**src/rtl/hazard_control_unit.sv**
```systemverilog
// rtl/hazard_control_unit.sv - load-use / multi-cycle multiply / branch-flush pipeline hazard control
// Optional stall-cycle performance counter enabled by defining HAZARD_CTRL_PERF_CNT_EN.
module hazard_control_unit #(
  parameter int MUL_LATENCY = 4
) (
  input  logic        clk_i,
  input  logic        rst_i,
  input  logic [4:0]  IF_ID_RsAddr_i,
  input  logic [4:0]  IF_ID_RtAddr_i,
  input  logic        ID_EX_MemRead_i,
  input  logic [4:0]  ID_EX_RtAddr_i,
  input  logic        ID_IsMul_i,
  input  logic        Branch_Taken_i,
  output logic        PCWrite_o,
  output logic        IF_ID_Write_o,
  output logic        IF_ID_Flush_o,
  output logic        ID_EX_Bubble_o,
  output logic        Mul_Start_o,
  output logic        Mul_Busy_o,
  output logic [15:0] Stall_Cnt_o
);

  localparam logic [0:0] ST_RUN      = 1'b0;
  localparam logic [0:0] ST_MUL_WAIT = 1'b1;
  localparam logic [3:0] CNT_INIT    = 4'(MUL_LATENCY - 2);

  logic [0:0] state_q, state_d;
  logic [3:0] cnt_q, cnt_d;
  logic       load_use;
  logic       stall;
  logic       flush;
  logic       start;

  always_comb begin
    load_use = ID_EX_MemRead_i && (ID_EX_RtAddr_i != 5'd0) &&
               ((ID_EX_RtAddr_i == IF_ID_RsAddr_i) || (ID_EX_RtAddr_i == IF_ID_RtAddr_i));
  end

  // Priority: load-use stall, then multiply start, then branch flush.
  always_comb begin
    state_d = state_q;
    cnt_d   = cnt_q;
    stall   = 1'b0;
    flush   = 1'b0;
    start   = 1'b0;
    case (state_q)
      ST_RUN: begin
        if (load_use) begin
          stall = 1'b1;
        end else if (ID_IsMul_i) begin
          stall   = 1'b1;
          start   = 1'b1;
          cnt_d   = CNT_INIT;
          state_d = ST_MUL_WAIT;
        end else begin
          flush = Branch_Taken_i;
        end
      end
      ST_MUL_WAIT: begin
        if (cnt_q != 4'd0) begin
          stall = 1'b1;
          cnt_d = cnt_q - 4'd1;
        end else begin
          state_d = ST_RUN;
        end
      end
      default: state_d = ST_RUN;
    endcase
  end

  always_ff @(posedge clk_i or negedge rst_i) begin
    if (!rst_i) begin
      state_q <= ST_RUN;
      cnt_q   <= 4'd0;
    end else begin
      state_q <= state_d;
      cnt_q   <= cnt_d;
    end
  end

  // Outputs are forced to their reset values combinationally while rst_i is low.
  always_comb begin
    PCWrite_o      = rst_i && !stall;
    IF_ID_Write_o  = rst_i && !stall;
    ID_EX_Bubble_o = !rst_i || stall;
    IF_ID_Flush_o  = rst_i && flush;
    Mul_Start_o    = rst_i && start;
    Mul_Busy_o     = rst_i && (state_q == ST_MUL_WAIT) && (cnt_q != 4'd0);
  end

`ifdef HAZARD_CTRL_PERF_CNT_EN
  logic [15:0] stall_cnt_q, stall_cnt_d;

  always_comb begin
    stall_cnt_d = stall_cnt_q;
    if (stall && (stall_cnt_q != 16'hFFFF)) begin
      stall_cnt_d = stall_cnt_q + 16'd1;
    end
  end

  always_ff @(posedge clk_i or negedge rst_i) begin
    if (!rst_i) begin
      stall_cnt_q <= 16'h0000;
    end else begin
      stall_cnt_q <= stall_cnt_d;
    end
  end

  assign Stall_Cnt_o = stall_cnt_q;
`else
  assign Stall_Cnt_o = 16'h0000;
`endif

endmodule

```
**config.mk**
```make
export PLATFORM = ihp-sg13g2
export DESIGN_NAME = hazard_control_unit
export DESIGN_NICKNAME = d
export VERILOG_FILES = /design/src/rtl/hazard_control_unit.sv
export SDC_FILE = /design/constraint.sdc
export NUM_CORES = 1
export LEC_CHECK = 0
export BUFFER_PORTS_ARGS = -buffer_cell sg13g2_buf_2
export CORE_AREA = 20 20 83 86
export DETAILED_ROUTE_END_ITERATION = 6
export DIE_AREA = 0 0 103 106
export RECOVER_POWER = 25
export REMOVE_ABC_BUFFERS = 1
export SYNTH_ARGS = -nofsm -noshare
export SYNTH_HDL_FRONTEND = slang
export SYNTH_SLANG_ARGS = --single-unit
export TNS_END_PERCENT = 20
```
**constraint.sdc**
```tcl
create_clock -name clk_i -period 2.3 [get_ports clk_i]
set_input_delay 0.23 -clock clk_i [delete_from_list [all_inputs] [get_ports clk_i]]
set_output_delay 0.23 -clock clk_i [all_outputs]
set_load 0.02 [all_outputs]
```
==> impl_metrics.ini <==
[cells_and_area]
finalNetCount = 131
final_common_cell = buf_2
layout-drive-gt1-share_pct = 25.5
antenna_cells = 0
fillers = 273
mostFrequentLayoutCells = buf_2, tielo, xor2_1
syn_to_final_growth_pct = 25.6

[power_and_ir_drop]
clockPowerShare_pct = 12.0
leakagePower_nw = 161
p_int_w = 0.000255
total_power_w = 0.000394
pwr-share-comb_pct = 46.0
p_seq_share_pct = 42.0
p_sw_w = 0.000139
power.density_nw_per_um2 = 323
peakVddDrop_mv = 0.530
power.share.switching_pct = 35.2

[global_routing]
grt_pass1_vias = 566
top_usage_layer = Metal2
grt_antenna_before_repair = 0
global_route.usage.metal3_pct = 4.77
grt_util_metal2_pct = 9.56
grt_pass1_wl_um = 3820
grt.total_usage_pct = 3.40
overflow = 0
grt_max_degree = 9
metal4_usage_pct = 0

[synthesis]
synth_area_um2 = 973
synth_flop_cell = dfrbpq_1
syn_avg_cell_area_um2 = 11.9
synth_cells = 82
synth_seq_cells = 5
netlist-cell-type-count = 22
yosysWarnings = 1
yosysSeqAreaShare_pct = 25.2

[route]
dr.pass1.iters = 3
drt_drc_violations_left = 0
wl_per_cell_um = 22.7
ant_nets = 0
viasPerCell = 4.60
drt-total-wl_um = 2500
num_vias = 506
drtIter0Drc = 20

[cts]
clockRootBuffer = buf_2
cts_buffers = 3
cts_tree = built
cts_resized = 0
cts_setup_buffers = 0
clk_latency_ps = 140
htreeDepth = 1
clkTransAtPathRegs_ps = 30
clockBufferDepth = 2
clock-sinks = 5
hold_buffers = 0

[timing]
min_period_ps = 1380
finalHoldViolCount = 0
drv_fanout = 0
finClkSkew_ps = 0.0350
slew_headroom_pct = 88.9
rsz0062_at_grt = false
fin_crit_sh_pct = 59.9
finalSetupViolCount = 0
worst_pin_slew_ps = 279
tns_ps = 0
slew_viol_final = 0
fmax_mhz = 726

[worst_setup_path]
path_max_fanout = 6
path_class = input pin to output port
cp.buffers_inverters = 2
cp_cell_sequence = buf_2 > or4_1 > o21ai_1 > nor2_1 > nor4_1 > buf_2
cp.arrival_ps = 1150
path_delay_family = simple AND/OR/NAND/NOR gates
endpoint_kind = output port
path_common_cell = buf_2
cp_slowest_cell = o21ai_1
start_kind = input pin
worstPathRequired_ps = 2070
critPathMaxStageDelay_ps = 250

[flow_run]
maxCapViolCount = 0

[die]
fp-row-count = 16
initial_core_util_pct = 25.8
taps = 0
die_x_um = 103
die_h_um = 106
num_io_pins = 42
die_area_um2 = 10900
fp.coreArea_um2 = 3770

[placement]
portBuffers = 25
routabilityCongestion = 0.609
dpl.hpwl_um = 2260

[hold_path]
min_path_type = input pin to flop

[run_status]
status = finished clean
## cell type report
cell class	count	area, um2	share of cell area [%]
Timing Repair Buffer	27	240	19.6
Multi-Input combinational cell	55	572	46.8
Clock inverter	1	5.44	0.446
Tie cell	16	116	9.51
Sequential cell	5	245	20.1
Clock buffer	3	27.2	2.23
Inverter	3	16.3	1.34
## logic make-up (layout without fill, tap and decap cells)
group / after synthesis / after routing / synth area share, %
compound gates: 10 / 10 / 9.88
simple gates: 34 / 34 / 32.1
other cells: 1 / 16 / 0.746
xor+xnor: 10 / 10 / 14.9
mux: 1 / 1 / 1.87
buf+inv: 21 / 34 / 15.3
flops: 5 / 5 / 25.2
## worst paths after layout
path	from	end	slack [ps]	cells past startpoint
setup / recovery	ID_EX_RtAddr_i[0]	Mul_Start_o	920	6
hold / removal	ID_IsMul_i	state_q	340	3
setup reg to reg	cnt_q[0]	cnt_q[3]	1440	5
hold reg to reg	state_q	cnt_q[0]	380	2
max in group asynchronous	rst_i	cnt_q[1]	1780	2
min in group asynchronous	rst_i	cnt_q[0]	500	2
## layer usage
| metal | wire (um) | share of wire [%] |
|---|---|---|
| Metal4 | 0 | 0 |
| Metal2 | 1520 | 61 |
| Metal5 | 0 | 0 |
| Metal3 | 984 | 39 |
## cells in the mapped netlist, drive strengths merged (2+ instances only)
master	instances	area share, %
nand2	4	3.0
nor4	3	4.5
nand2b	2	1.9
or2	4	3.7
nand3	3	2.8
nor3	5	4.7
o21ai	5	4.7
buf	18	14
dfrbpq	5	25
xor2	10	15
inv	3	1.7
nor2b	3	2.8
nor2	8	6.0
a21oi	3	2.8
## flip-flops by register name, indices dropped and copies added, names as in the netlist
name     flops
state_q      1
cnt_q        4
## worst min-delay path, cell delays in order
cell and delay [ps]:
buf_2 90, o21ai_1 70, o21ai_1 60
## stage by stage
step | cells | instance area, um2 | hold WS [ps] | setup slack [ps] | util [%]
6_report | 110 | 1220 | 337 | 923 | 32.4
5_1_grt | 110 | 1220 | 353 | 851 | 32.4
4_1_cts | 110 | 1220 | 335 | 923 | 32.4
3_5_place_dp | 106 | 1190 | 369 | 925 | 31.5
3_3_place_gp | 106 | 1190 | 355 | 941 | 31.5
2_1_floorplan | 79 | 949 | 327 | 1050 | -
## power by group through the flow
| stage | registers (W) | clock network [W] | logic (W) |
|---|---|---|---|
| global placement | 0.000166 | 0 | 0.000177 |
| CTS | 0.000166 | 0.0000483 | 0.000182 |
| global route | 0.000168 | 0.0000512 | 0.000202 |
| floorplan | 0.000171 | 0 | 0.000115 |
| detailed placement | 0.000167 | 0 | 0.000182 |
| finish | 0.000166 | 0.0000472 | 0.000181 |
Note: power is estimated with default switching activity, not from simulation.
